--- src/rtl/wb_stage_pipe_if.sv ---
// MEM/WB bus: MEM-stage results and stage controls in, register-file write port out.
// wb_retire_cnt is only live when WB_RETIRE_CNT_EN is defined.
interface wb_stage_pipe_if #(
   parameter int DATA_W       = 32,
   parameter int REG_ADDR_W   = 5,
   parameter int RETIRE_CNT_W = 32
);
   logic                    mem_valid;
   logic [1:0]              mem_control_wb;
   logic [DATA_W-1:0]       mem_read_data;
   logic [DATA_W-1:0]       mem_alu_result;
   logic [1:0]              mem_load_size;
   logic                    mem_load_unsigned;
   logic [REG_ADDR_W-1:0]   mem_rd;
   logic                    wb_stall;
   logic                    wb_flush;
   logic                    wb_valid;
   logic                    wb_reg_write;
   logic [REG_ADDR_W-1:0]   wb_rd;
   logic [DATA_W-1:0]       wb_data;
   logic [RETIRE_CNT_W-1:0] wb_retire_cnt;

   modport master (
      output mem_valid, mem_control_wb, mem_read_data,
      output mem_alu_result, mem_load_size,
      output mem_load_unsigned, mem_rd,
      output wb_stall, wb_flush,
      input  wb_valid, wb_reg_write, wb_rd,
      input  wb_data, wb_retire_cnt
   );

   modport slave (
      input  mem_valid, mem_control_wb, mem_read_data,
      input  mem_alu_result, mem_load_size,
      input  mem_load_unsigned, mem_rd,
      input  wb_stall, wb_flush,
      output wb_valid, wb_reg_write, wb_rd,
      output wb_data, wb_retire_cnt
   );
endinterface

--- src/rtl/wb_stage_pipe.sv ---
// MEM/WB pipeline register with sub-word load alignment/extension.
// Optional retire counter built only when WB_RETIRE_CNT_EN is defined.
module wb_stage_pipe #(
   parameter int DATA_W       = 32,
   parameter int REG_ADDR_W   = 5,
   parameter int RETIRE_CNT_W = 32
) (
   input logic          clk,
   input logic          rst_n,
   wb_stage_pipe_if.slave bus
);
   localparam int LANE_W = $clog2(DATA_W/8);
   localparam int SH_W   = LANE_W + 3;
   localparam int MSB_W  = $clog2(DATA_W);

   logic [LANE_W-1:0]     w_off;
   logic [LANE_W-1:0]     w_off_h;
   logic [LANE_W-1:0]     w_off_w;
   logic [SH_W-1:0]       w_sh;
   logic [MSB_W-1:0]      w_msb;
   logic [DATA_W-1:0]     w_mask;
   logic [DATA_W-1:0]     w_raw;
   logic [DATA_W-1:0]     w_load;
   logic [DATA_W-1:0]     w_sel;
   logic                  w_neg;
   logic                  w_rw;
   logic                  w_cap;

   logic                  r_valid;
   logic                  r_rw;
   logic [REG_ADDR_W-1:0] r_rd;
   logic [DATA_W-1:0]     r_data;

   assign w_off   = bus.mem_alu_result[LANE_W-1:0];
   assign w_off_h = w_off & ~LANE_W'(1);
   assign w_off_w = w_off & ~LANE_W'(3);

   // Size 11 and full-width word loads take the default: no shift, no mask.
   always_comb begin
      w_sh   = '0;
      w_mask = '1;
      w_msb  = MSB_W'(DATA_W-1);
      unique case (1'b1)
         (bus.mem_load_size == 2'b00): begin
            w_sh   = {w_off, 3'b000};
            w_mask = DATA_W'(8'hFF);
            w_msb  = MSB_W'(7);
         end
         (bus.mem_load_size == 2'b01): begin
            w_sh   = {w_off_h, 3'b000};
            w_mask = DATA_W'(16'hFFFF);
            w_msb  = MSB_W'(15);
         end
         (bus.mem_load_size == 2'b10): begin
            w_sh   = {w_off_w, 3'b000};
            w_mask = DATA_W'(32'hFFFF_FFFF);
            w_msb  = MSB_W'(31);
         end
         default: begin
         end
      endcase
   end

   assign w_raw  = (bus.mem_read_data >> w_sh) & w_mask;
   assign w_neg  = ~bus.mem_load_unsigned & w_raw[w_msb];
   assign w_load = w_neg ? (w_raw | ~w_mask) : w_raw;
   assign w_sel  = bus.mem_control_wb[1] ? w_load
                                         : bus.mem_alu_result;
   assign w_rw   = bus.mem_valid & bus.mem_control_wb[0]
                 & (bus.mem_rd != '0);
   assign w_cap  = ~bus.wb_flush & ~bus.wb_stall;

   always_ff @(posedge clk or negedge rst_n) begin
      if (!rst_n) begin
         r_valid <= 1'b0;
         r_rw    <= 1'b0;
         r_rd    <= '0;
         r_data  <= '0;
      end else if (bus.wb_flush) begin
         r_valid <= 1'b0;
         r_rw    <= 1'b0;
         r_rd    <= '0;
         r_data  <= '0;
      end else if (w_cap) begin
         r_valid <= bus.mem_valid;
         r_rw    <= w_rw;
         r_rd    <= bus.mem_rd;
         r_data  <= w_sel;
      end
   end

   assign bus.wb_valid     = r_valid;
   assign bus.wb_reg_write = r_rw;
   assign bus.wb_rd        = r_rd;
   assign bus.wb_data      = r_data;

`ifdef WB_RETIRE_CNT_EN
   logic [RETIRE_CNT_W-1:0] r_cnt;

   always_ff @(posedge clk or negedge rst_n) begin
      if (!rst_n)
         r_cnt <= '0;
      else if (w_cap & bus.mem_valid)
         r_cnt <= r_cnt + RETIRE_CNT_W'(1);
   end

   assign bus.wb_retire_cnt = r_cnt;
`else
   assign bus.wb_retire_cnt = '0;
`endif
endmodule
--- src/flat_wrapper.sv ---
// flat-port wrapper written by rule: the top's interface ports become plain ports
module wb_stage_pipe_flat 
#(
   parameter int DATA_W       = 32,
   parameter int REG_ADDR_W   = 5,
   parameter int RETIRE_CNT_W = 32
)
  (clk, rst_n, bus_mem_valid, bus_mem_control_wb, bus_mem_read_data, bus_mem_alu_result, bus_mem_load_size, bus_mem_load_unsigned, bus_mem_rd, bus_wb_stall, bus_wb_flush, bus_wb_valid, bus_wb_reg_write, bus_wb_rd, bus_wb_data, bus_wb_retire_cnt);
  wb_stage_pipe_if #(.DATA_W(DATA_W), .REG_ADDR_W(REG_ADDR_W), .RETIRE_CNT_W(RETIRE_CNT_W)) bus_i ();
  input logic clk;
  input logic rst_n;
  input wire logic [$bits(bus_i.mem_valid)-1:0] bus_mem_valid;
  input wire logic [$bits(bus_i.mem_control_wb)-1:0] bus_mem_control_wb;
  input wire logic [$bits(bus_i.mem_read_data)-1:0] bus_mem_read_data;
  input wire logic [$bits(bus_i.mem_alu_result)-1:0] bus_mem_alu_result;
  input wire logic [$bits(bus_i.mem_load_size)-1:0] bus_mem_load_size;
  input wire logic [$bits(bus_i.mem_load_unsigned)-1:0] bus_mem_load_unsigned;
  input wire logic [$bits(bus_i.mem_rd)-1:0] bus_mem_rd;
  input wire logic [$bits(bus_i.wb_stall)-1:0] bus_wb_stall;
  input wire logic [$bits(bus_i.wb_flush)-1:0] bus_wb_flush;
  output wire logic [$bits(bus_i.wb_valid)-1:0] bus_wb_valid;
  output wire logic [$bits(bus_i.wb_reg_write)-1:0] bus_wb_reg_write;
  output wire logic [$bits(bus_i.wb_rd)-1:0] bus_wb_rd;
  output wire logic [$bits(bus_i.wb_data)-1:0] bus_wb_data;
  output wire logic [$bits(bus_i.wb_retire_cnt)-1:0] bus_wb_retire_cnt;
  assign bus_i.mem_valid = bus_mem_valid;
  assign bus_i.mem_control_wb = bus_mem_control_wb;
  assign bus_i.mem_read_data = bus_mem_read_data;
  assign bus_i.mem_alu_result = bus_mem_alu_result;
  assign bus_i.mem_load_size = bus_mem_load_size;
  assign bus_i.mem_load_unsigned = bus_mem_load_unsigned;
  assign bus_i.mem_rd = bus_mem_rd;
  assign bus_i.wb_stall = bus_wb_stall;
  assign bus_i.wb_flush = bus_wb_flush;
  assign bus_wb_valid = bus_i.wb_valid;
  assign bus_wb_reg_write = bus_i.wb_reg_write;
  assign bus_wb_rd = bus_i.wb_rd;
  assign bus_wb_data = bus_i.wb_data;
  assign bus_wb_retire_cnt = bus_i.wb_retire_cnt;
  wb_stage_pipe #(.DATA_W(DATA_W), .REG_ADDR_W(REG_ADDR_W), .RETIRE_CNT_W(RETIRE_CNT_W)) u_core (.clk(clk), .rst_n(rst_n), .bus(bus_i));
endmodule
--- config.mk ---
export PLATFORM = asap7
export DESIGN_NAME = wb_stage_pipe_flat
export DESIGN_NICKNAME = d
export VERILOG_FILES = /design/src/rtl/wb_stage_pipe_if.sv /design/src/rtl/wb_stage_pipe.sv /design/src/flat_wrapper.sv
export SDC_FILE = /design/constraint.sdc
export NUM_CORES = 1
export LEC_CHECK = 0
export ABC_AREA = 1
export BUFFER_PORTS_ARGS = -buffer_cell BUFx4_ASAP7_75t_R
export CORE_ASPECT_RATIO = 1.25
export CORE_MARGIN = 2
export CORE_UTILIZATION = 35
export CORNER = TC
export DETAILED_ROUTE_END_ITERATION = 10
export GPL_ROUTABILITY_DRIVEN = 0
export SKIP_LAST_GASP = 1
export SLEW_MARGIN = 10
export SYNTH_ARGS = -nofsm -noshare
export SYNTH_HDL_FRONTEND = slang
export SYNTH_SLANG_ARGS = --single-unit
export TNS_END_PERCENT = 10
--- constraint.sdc ---
# times in ps, capacitances in fF
create_clock -name clk -period 350 [get_ports clk]
set_clock_uncertainty 15 [all_clocks]
set_input_delay 0 -clock clk [delete_from_list [all_inputs] [get_ports clk]]
set_output_delay 0 -clock clk [all_outputs]
set_load 5 [all_outputs]
==> qor.csv, run 1 <==
metric;value;unit
status;finished, final reports clean;
period_share;0.765;
hold_viol_final;0;
htree_num_levels;2;
hold_ws;1.77;ps
cts_resized;0;
critPathMaxStageDelay;44;ps
finalSetupTns;0;ps
cts_max_path_buffers;2;
cp_slowest_cell;NOR2x2;
final_common_cell;BUFx2;
cts_root_buffer;BUFx4;
initial_core_util;0.363;
via_per_inst;5.88;
drive_gt1_frac;0.482;
first_pass_iters;3;
die_area;245;µm²
power.density;5190;mW/mm²
avgSynthCellArea;0.120;µm²
grt_max_degree;40;
wl_m2;549;µm
drtAntennaViolNets;0;
cts_sinks;39;
seq_area_frac_synth;0.311;
die_w;14.4;µm
cp-start-kind;input port;
finalSetupViolCount;0;
nNetsFinal;782;
yosys_warnings;1;
cpMostUsedCell;NOR2x2;
ys_ff_latch;39;
slew_violations;0;
io_buffers;117;
maxSlewHeadroom;0.392;
syn_inst;395;
num_vias;4691;
min_path_type;input port to flop;
n_fill_cell;731;
routed.top_layer;M5;
ios;150;
first_iter_violations;121;
grt.total_usage;0.0748;
post_synth_num_cell_types;28;
drt-total-wl;1550;µm
synthToLayoutAreaGrowth;56.8;%
placementRows;47;
core_area;131;µm²
rsz0062_at_grt;false;
clkSlewWorstSetupHoldPaths;27;ps
path_cells;BUFx4, NOR2x2, BUFx3, AO21x1, AOI21x1, NOR2x2, NOR2x2, AOI21x1, OAI21x1, BUFx2;
worst_ep_arrival_time;293;ps
cts_buffers;5;
pre_cts_slack;35.3;ps
ff_latch_area;14.8;µm²
p_leak;59.4;nW
fmax;3730;MHz
cts_tree;built;
wl_m4;128;µm
post-cts-setup-buffers;0;
multi_input_comb_area;25.5;µm²
antenna_cells;0;
grt_pass1_vias;4438;
worst_slack;82.2;ps
drc_errors;0;
wire_per_inst;1.95;µm
cp.required;375;ps
syn_area;47.5;µm²
dp.final_hpwl;1190;µm
cts_hold_buffers;129;
final_cell_mix;162 x BUFx2, 122 x BUFx4, 67 x OAI21x1, 55 x INVx1;
clk_latency;56;ps
grt_pass1_wl;2360;µm
chipHeight;17.0;µm
cp_max_fo;24;
drv_cap;0;
fin_crit;268;ps
peakVddDrop;1.78;mV
worstMarginPinSlew;195;ps
grt.overflow.total;0;
worst_setup_path_end_kind;flop;
criticalPathCategory;input port to flop;
wl_m3;758;µm
[cells by family after synthesis]
| logic type | Yosys count | share of synthesized area |
|---|---|---|
| AO/OA/AOI/OAI | 163 | 0.382 |
| flip-flops | 39 | 0.311 |
| other | 2 | 0.00184 |
| AND/OR/NAND/NOR | 75 | 0.155 |
| buffers and inverters | 116 | 0.150 |
[synth_stat cells]
cell type / instances / share of area
BUFx3: 4 / 0.0074
NOR2x2: 5 / 0.015
OR3x1: 5 / 0.0092
OA22x2: 7 / 0.021
AO32x1: 4 / 0.0098
OR2x2: 1 / 0.0018
BUFx2: 51 / 0.078
NOR2x1: 9 / 0.017
INVx3: 1 / 0.0015
INVx1: 55 / 0.051
OA211x2: 5 / 0.012
NAND3x1: 4 / 0.014
NAND2x2: 2 / 0.0061
AO21x1: 31 / 0.057
AND3x1: 12 / 0.022
NAND2x1: 33 / 0.061
AO22x1: 5 / 0.014
TIEHIx1: 1 / 0.00092
DFFASRHQNx1: 39 / 0.31
OR5x1: 1 / 0.0025
TIELOx1: 1 / 0.00092
OAI21x1: 67 / 0.16
INVx2: 2 / 0.0025
BUFx6f: 3 / 0.0092
OA21x2: 16 / 0.034
AND2x2: 2 / 0.0037
AOI21x1: 28 / 0.069
NOR3x1: 1 / 0.0034
[cell type report]
| class | count | area share |
|---|---|---|
| Multi-Input combinational cell | 238 | 0.343 |
| Timing Repair Buffer | 290 | 0.333 |
| Sequential cell | 39 | 0.199 |
| Tie cell | 71 | 0.0417 |
| Tap cell | 94 | 0.0368 |
| Inverter | 58 | 0.0349 |
| Clock buffer | 6 | 0.00959 |
| Clock inverter | 2 | 0.00235 |
[worst paths after layout]
| check | from | to | slack, ps | cells after the start |
|---|---|---|---|---|
| max in group asynchronous | rst_n | u_core.bus.wb_data[5] | 267 | 4 |
| max | bus_mem_load_size[1] | u_core.bus.wb_data[19] | 82 | 10 |
| min | bus_wb_flush | u_core.bus.wb_data[2] | 2 | 5 |
| min reg2reg | u_core.bus.wb_data[1] | u_core.bus.wb_data[1] | 41 | 1 |
| min in group asynchronous | rst_n | u_core.bus.wb_data[14] | 4 | 4 |
| max reg2reg | u_core.bus.wb_data[4] | u_core.bus.wb_data[4] | 185 | 4 |
[power by group]
| group | total [mW] | internal, mW | switching (mW) |
|---|---|---|---|
| clock | 0.0899 | 0.0406 | 0.0493 |
| sequential | 0.101 | 0.0979 | 0.00280 |
| combinational | 0.196 | 0.0893 | 0.106 |
| total | 0.386 | 0.228 | 0.159 |
[worst max-delay path, delay by kind of cell]
family,cells,cell delay (ps)
AOI/OAI and AO/OA,4,89
and+or+nand+nor,3,96
buffers and inverters,3,99
[registers in the layout, indices dropped and copies added, names as in the netlist]
signal / cells
u_core.bus.wb_data: 32
u_core.bus.wb_rd: 5
u_core.bus.wb_reg_write: 1
u_core.bus.wb_valid: 1
[metal layers]
metal / up-vias / track usage
M1: 1824 / -
M4: 95 / 0.0244
M2: 2469 / 0.149
M5: 0 / 0.0353
M6: 0 / 0
M3: 303 / 0.155
M7: - / 0
[through the flow]
stage	instance area [µm²]	utilization	power [mW]	std cells
floorplan	50.5	-	0.217	464
finish	74.5	0.569	0.386	798
global placement	61.8	0.472	0.265	628
detailed placement	61.8	0.472	0.266	628
CTS	72.1	0.551	0.381	765
global route	74.5	0.569	0.400	798
Power figures use the tool's default switching activity.
==> run 2: changes to the inputs <==
==> constraint.sdc (replaced) <==
# times in ps, capacitances in fF
create_clock -name clk -period 220 [get_ports clk]
set_clock_uncertainty 15 [all_clocks]
set_input_delay 0 -clock clk [delete_from_list [all_inputs] [get_ports clk]]
set_output_delay 0 -clock clk [all_outputs]
set_load 5 [all_outputs]
==> qor.csv, run 2 (same netlist as run 1, synthesis figures left out) <==
metric;value;unit;change
status;finished, final reports clean;;
fmax;4950;MHz;
reg2regPathDepth;4;;unchanged
hold_viol_final;0;;unchanged
p_sw_frac;0.403;;-0.00719
n_fill_cell;746;;+2.1%
htree_num_levels;2;;unchanged
drtAntennaViolNets;0;;unchanged
dp_cells;657;;+4.6%
drt-total-wl;1540;µm;-1.2%
antenna_cells;0;;unchanged
clkPwrFrac;0.226;;-0.007
drive_gt1_frac;0.503;;+0.0212
worst_ep_arrival_time;227;ps;-66 ps
largest_reg_flops;32;;unchanged
clkSlewWorstSetupHoldPaths;26;ps;about the same
pre_cts_slack;-27.2;ps;-62.5 ps
num_vias;4746;;+1.2%
synthToLayoutAreaGrowth;63.5;%;
cts_buffers;5;;unchanged
cpMostUsedCell;NOR2x2;;
maxSlewHeadroom;0.398;;+0.00570
crit_family;simple AND/OR/NAND/NOR gates;;
finalSetupTns;0;ps;unchanged
p_sw;255;µW;+61%
grt.overflow.total;0;;unchanged
p_leak;63.9;nW;+7.7%
core_area;131;µm²;unchanged
cp.required;245;ps;-131 ps
drc_errors;0;;unchanged
io_buffers;117;;unchanged
period_share;0.918;;
hold_ws;2.28;ps;+0.511 ps
path_cells;BUFx4, INVx2, NAND3x1, NAND3x1, NAND2x2, NOR2x2, NOR2x2, NOR2x2, BUFx6f, AOI21x1, OAI21x1, BUFx2;;
first_iter_violations;58;;-52%
wl_m3;737;µm;-2.8%
worstMarginPinSlew;193;ps;-1.82 ps
die_area;245;µm²;unchanged
ios;150;;unchanged
grt.total_usage;0.0745;;-0.000333
chipHeight;17.0;µm;unchanged
r2r_slack;57;ps;-129 ps
wl_m4;142;µm;+11%
fin_cells;824;;+3.3%
drv_cap;0;;unchanged
p_int;377;µW;+65%
initial_core_util;0.363;;unchanged
r2r-start;u_core.bus.wb_data[4];;
placementRows;47;;unchanged
grt_pass1_vias;4570;;+3.0%
cp_num_buf_inv;4;;+1
grt_max_degree;42;;+5.0%
routed.top_layer;M5;;
power.density;8140;mW/mm²;+57%
cts_sinks;39;;unchanged
cp_max_fo;11;;-54%
critPathMaxStageDelay;32;ps;-12 ps
cts_root_buffer;BUFx4;;
cp-start-kind;input port;;
criticalPathCategory;input port to flop;;
postLayoutCoreUtil;0.593;;+0.0243
p_seq_frac;0.254;;-0.007
cp_slowest_cell;BUFx4;;
first_pass_iters;2;;-1
cp-startpoint;bus_mem_load_size[1];;
crit_cells;12;;+2
rsz0062_at_grt;false;;
finalSetupViolCount;0;;unchanged
cts_tree;built;;
cts_max_path_buffers;2;;unchanged
fin_crit;202;ps;
wire_per_inst;1.86;µm;-4.3%
dp.final_hpwl;1210;µm;+1.8%
power_frac_comb;0.519;;+0.012
grt_pass1_wl;2360;µm;about the same
wl_m2;523;µm;-4.7%
via_per_inst;5.76;;-2.0%
r2r-end;u_core.bus.wb_data[4];;
min_path_type;input port to flop;;
nNetsFinal;808;;+3.3%
die_w;14.4;µm;unchanged
peakVddDrop;3.00;mV;+69%
worst_setup_path_end_kind;flop;;
final_cell_mix;159 x BUFx2, 122 x BUFx4, 67 x OAI21x1, 54 x INVx1;;
clk_latency;58;ps;about the same
slew_violations;0;;unchanged
worst_slack;18.1;ps;-64.1 ps
crit_path_end;u_core.bus.wb_data[30];;
final_common_cell;BUFx2;;
-- run 2: worst min-delay path by stage --
stage | startpoint | end | slack, ps | cells after the start
floorplan | rst_n | u_core.bus.wb_data[0] | -36 | 0
global placement | rst_n | u_core.bus.wb_data[10] | 5 | 1
detailed placement | rst_n | u_core.bus.wb_data[11] | 5 | 1
CTS | bus_mem_alu_result[3] | u_core.bus.wb_data[3] | -27 | 3
global route | bus_mem_valid | u_core.bus.wb_valid | 2 | 5
finish | bus_mem_alu_result[0] | u_core.bus.wb_data[0] | 2 | 6
-- run 2: power groups by stage --
stage	clock (mW)	sequential, mW	combinational [mW]
2_1_floorplan	0	0.164	0.183
3_3_place_gp	0	0.165	0.276
3_5_place_dp	0	0.165	0.277
4_1_cts	0.145	0.161	0.319
5_1_grt	0.151	0.161	0.343
6_report	0.143	0.160	0.328
-- run 2: layer usage --
layer / global-route usage / up-vias
M7: 0 / -
M6: 0 / 0
M5: 0.0432 / 0
M4: 0.0240 / 92
M3: 0.150 / 302
M2: 0.147 / 2477
M1: - / 1875
-- run 2: layout make-up --
| class | instances | area (µm²) | share of cell area |
|---|---|---|---|
| Sequential cell | 39 | 14.8 | 0.190 |
| Multi-Input combinational cell | 238 | 25.6 | 0.330 |
| Timing Repair Buffer | 316 | 27.8 | 0.359 |
| Tie cell | 71 | 3.11 | 0.0400 |
| Inverter | 58 | 2.62 | 0.0338 |
| Tap cell | 94 | 2.74 | 0.0353 |
| Clock buffer | 6 | 0.714 | 0.00920 |
| Clock inverter | 2 | 0.175 | 0.00225 |
-- run 2: per-stage QoR --
step	instance area, µm²	total power [mW]
after floorplan	50.8	0.347
after global placement	65.2	0.440
after detailed placement	65.2	0.442
after CTS	75.8	0.625
after global routing	77.6	0.655
final	77.6	0.632
-- run 2: timing repair --
| item | in CTS | in global routing |
|---|---|---|
| resized for setup | 0 | 0 |
| hold buffers | 134 | 25 |
| setup endpoints to repair | 0 | 0 |
| setup buffers | 0 | 0 |
| endpoints found under the hold margin | 78 | 20 |
-- run 2: worst min-delay path, delay by kind of cell --
family | cells | cell delay [ps]
AOI/OAI and AO/OA | 3 | 41
buffers and inverters | 3 | 50
==> run 3: changes to the inputs <==
--- a/config.mk
+++ b/config.mk
@@ -11,6 +11,7 @@
 export CORE_MARGIN = 2
 export CORE_UTILIZATION = 35
 export CORNER = TC
+export CTS_BUF_LIST = BUFx2_ASAP7_75t_R
 export DETAILED_ROUTE_END_ITERATION = 10
 export GPL_ROUTABILITY_DRIVEN = 0
 export SKIP_LAST_GASP = 1
==> qor.csv, run 3 (same netlist as run 1, synthesis figures left out) <==
metric;value;unit;change
pre_cts_slack;-27.2;ps;unchanged
design_power_total;600;µW;-5.1%
p_seq_frac;0.266;;+0.012
drive_gt1_frac;0.512;;+0.00936
cts_buffers;5;;unchanged
grt_pass1_vias;4564;;-0.13%
p_sw_frac;0.427;;+0.0238
n_fill_cell;739;;-0.94%
wl_m2;534;µm;+2.1%
cp_num_buf_inv;4;;unchanged
maxSlewHeadroom;0.386;;-0.0119
p_leak;64.5;nW;+0.93%
drv_cap;0;;unchanged
core_area;131;µm²;unchanged
io_buffers;117;;unchanged
cts_max_path_buffers;2;;unchanged
power_frac_comb;0.555;;+0.036
antenna_cells;0;;unchanged
final_common_cell;BUFx2;;
post-cts-setup-buffers;0;;unchanged
cts_hold_buffers;135;;+0.75%
htree_num_levels;2;;unchanged
design_area;78.4;µm²;+0.94%
final_cell_mix;178 x BUFx2, 117 x BUFx4, 67 x OAI21x1, 54 x INVx1;;
cp-start-kind;input port;;
initial_core_util;0.363;;unchanged
clkSlewWorstSetupHoldPaths;42;ps;+16 ps
min_path_type;input port to flop;;
hold_viol_final;0;;unchanged
clk_latency;56;ps;about the same
finalSetupViolCount;0;;unchanged
placementRows;47;;unchanged
peakVddDrop;2.69;mV;-10%
cts_sinks;39;;unchanged
dpl_cell_area;65.2;µm²;unchanged
period_share;0.927;;+0.00977
nNetsFinal;822;;+1.7%
worstMarginPinSlew;197;ps;+3.81 ps
cp.required;243;ps;-2 ps
wl_m4;140;µm;-1.4%
worst_slack;16.0;ps;-2.15 ps
rsz0062_at_grt;false;;
die_area;245;µm²;unchanged
grt_pass1_wl;2370;µm;+0.34%
cp_slowest_cell;BUFx4;;
synthToLayoutAreaGrowth;65.0;%;
drtAntennaViolNets;0;;unchanged
drc_errors;0;;unchanged
wl_m3;752;µm;+2.0%
grt.overflow.total;0;;unchanged
cts_tree;built;;
path_cells;BUFx4, INVx2, NAND3x1, NAND3x1, NAND2x2, NOR2x2, NOR2x2, NOR2x2, BUFx6f, AOI21x1, OAI21x1, BUFx2;;
cts_resized;0;;unchanged
criticalPathCategory;input port to flop;;
grt.total_usage;0.0747;;+0.000167
p_int;343;µW;-8.9%
worst_setup_path_end_kind;flop;;
ios;150;;unchanged
largest_reg_flops;32;;unchanged
p_sw;256;µW;+0.53%
wire_per_inst;1.86;µm;about the same
num_vias;4840;;+2.0%
drt-total-wl;1560;µm;+1.7%
worst_ep_arrival_time;227;ps;about the same
chipHeight;17.0;µm;unchanged
fmax;4900;MHz;-1.1%
cts_root_buffer;BUFx2;;
cpMostUsedCell;NOR2x2;;
dp_cells;657;;unchanged
dp.final_hpwl;1210;µm;unchanged
fin_cells;838;;+1.7%
critPathMaxStageDelay;32;ps;about the same
fin_crit;204;ps;+2.15 ps
finalSetupTns;0;ps;unchanged
via_per_inst;5.78;;+0.28%
power.density;7650;mW/mm²;-6.0%
status;finished, final reports clean;;
die_w;14.4;µm;unchanged
first_pass_iters;4;;+2
crit_family;simple AND/OR/NAND/NOR gates;;
first_iter_violations;50;;-14%
clkPwrFrac;0.179;;-0.047
cp_max_fo;11;;unchanged
slew_violations;0;;unchanged
grt_max_degree;42;;unchanged
run 3: changes by cell type in the layout (fill, tap and decap cells not counted), sizes merged:
cell and delta:
BUF +13, INV +1
run 3: worst min-delay path: stages:
cell	delay, ps
BUFx4	23
OAI21x1	11
OA22x2	17
OAI21x1	9
AOI21x1	10
OAI21x1	8
BUFx2	17
run 3: per-layer routing:
metal | share of wire | track usage | up-vias
M1 | - | - | 1903
M2 | 0.34 | 0.148 | 2542
M3 | 0.48 | 0.150 | 301
M4 | 0.090 | 0.0240 | 94
M5 | 0.085 | 0.0432 | 0
M6 | 0 | 0 | 0
M7 | 0 | 0 | -
run 3: final cells by class:
type                    instances  area [µm²]  share of cell area
clock buffers                   5       0.365             0.00465
clock inverters                 3       0.233             0.00298
inverters                      58        2.62              0.0335
multi-input cells             238        25.6               0.327
flip-flops and latches         39        14.8               0.189
well taps                      94        2.74              0.0350
tie cells                      71        3.11              0.0396
repair buffers                330        28.9               0.368
run 3: power by group through the flow:
stage               clock [mW]  sequential (mW)  combinational [mW]
CTS                      0.109            0.160               0.319
global placement             0            0.165               0.276
global route             0.115            0.160               0.347
floorplan                    0            0.164               0.183
finish                   0.107            0.160               0.333
detailed placement           0            0.165               0.277
run 3: final timing paths:
kind                                           to  slack (ps)  depth (start not counted)             startpoint
setup / recovery           u_core.bus.wb_data[30]          16                         12   bus_mem_load_size[1]
hold / removal              u_core.bus.wb_data[8]         0.4                          7   bus_mem_read_data[8]
setup reg to reg            u_core.bus.wb_data[6]          56                          4  u_core.bus.wb_data[6]
hold reg to reg             u_core.bus.wb_data[1]          45                          1  u_core.bus.wb_data[1]
max in group asynchronous   u_core.bus.wb_data[6]         136                          4                  rst_n
min in group asynchronous  u_core.bus.wb_data[11]           1                          4                  rst_n
run 3: through the flow:
step                hold WS, ps  utilization
floorplan                 -36.2            -
global placement           4.84        0.498
detailed placement         5.02        0.498
CTS                       -32.1        0.578
global route              0.426        0.599
finish                    0.366        0.599
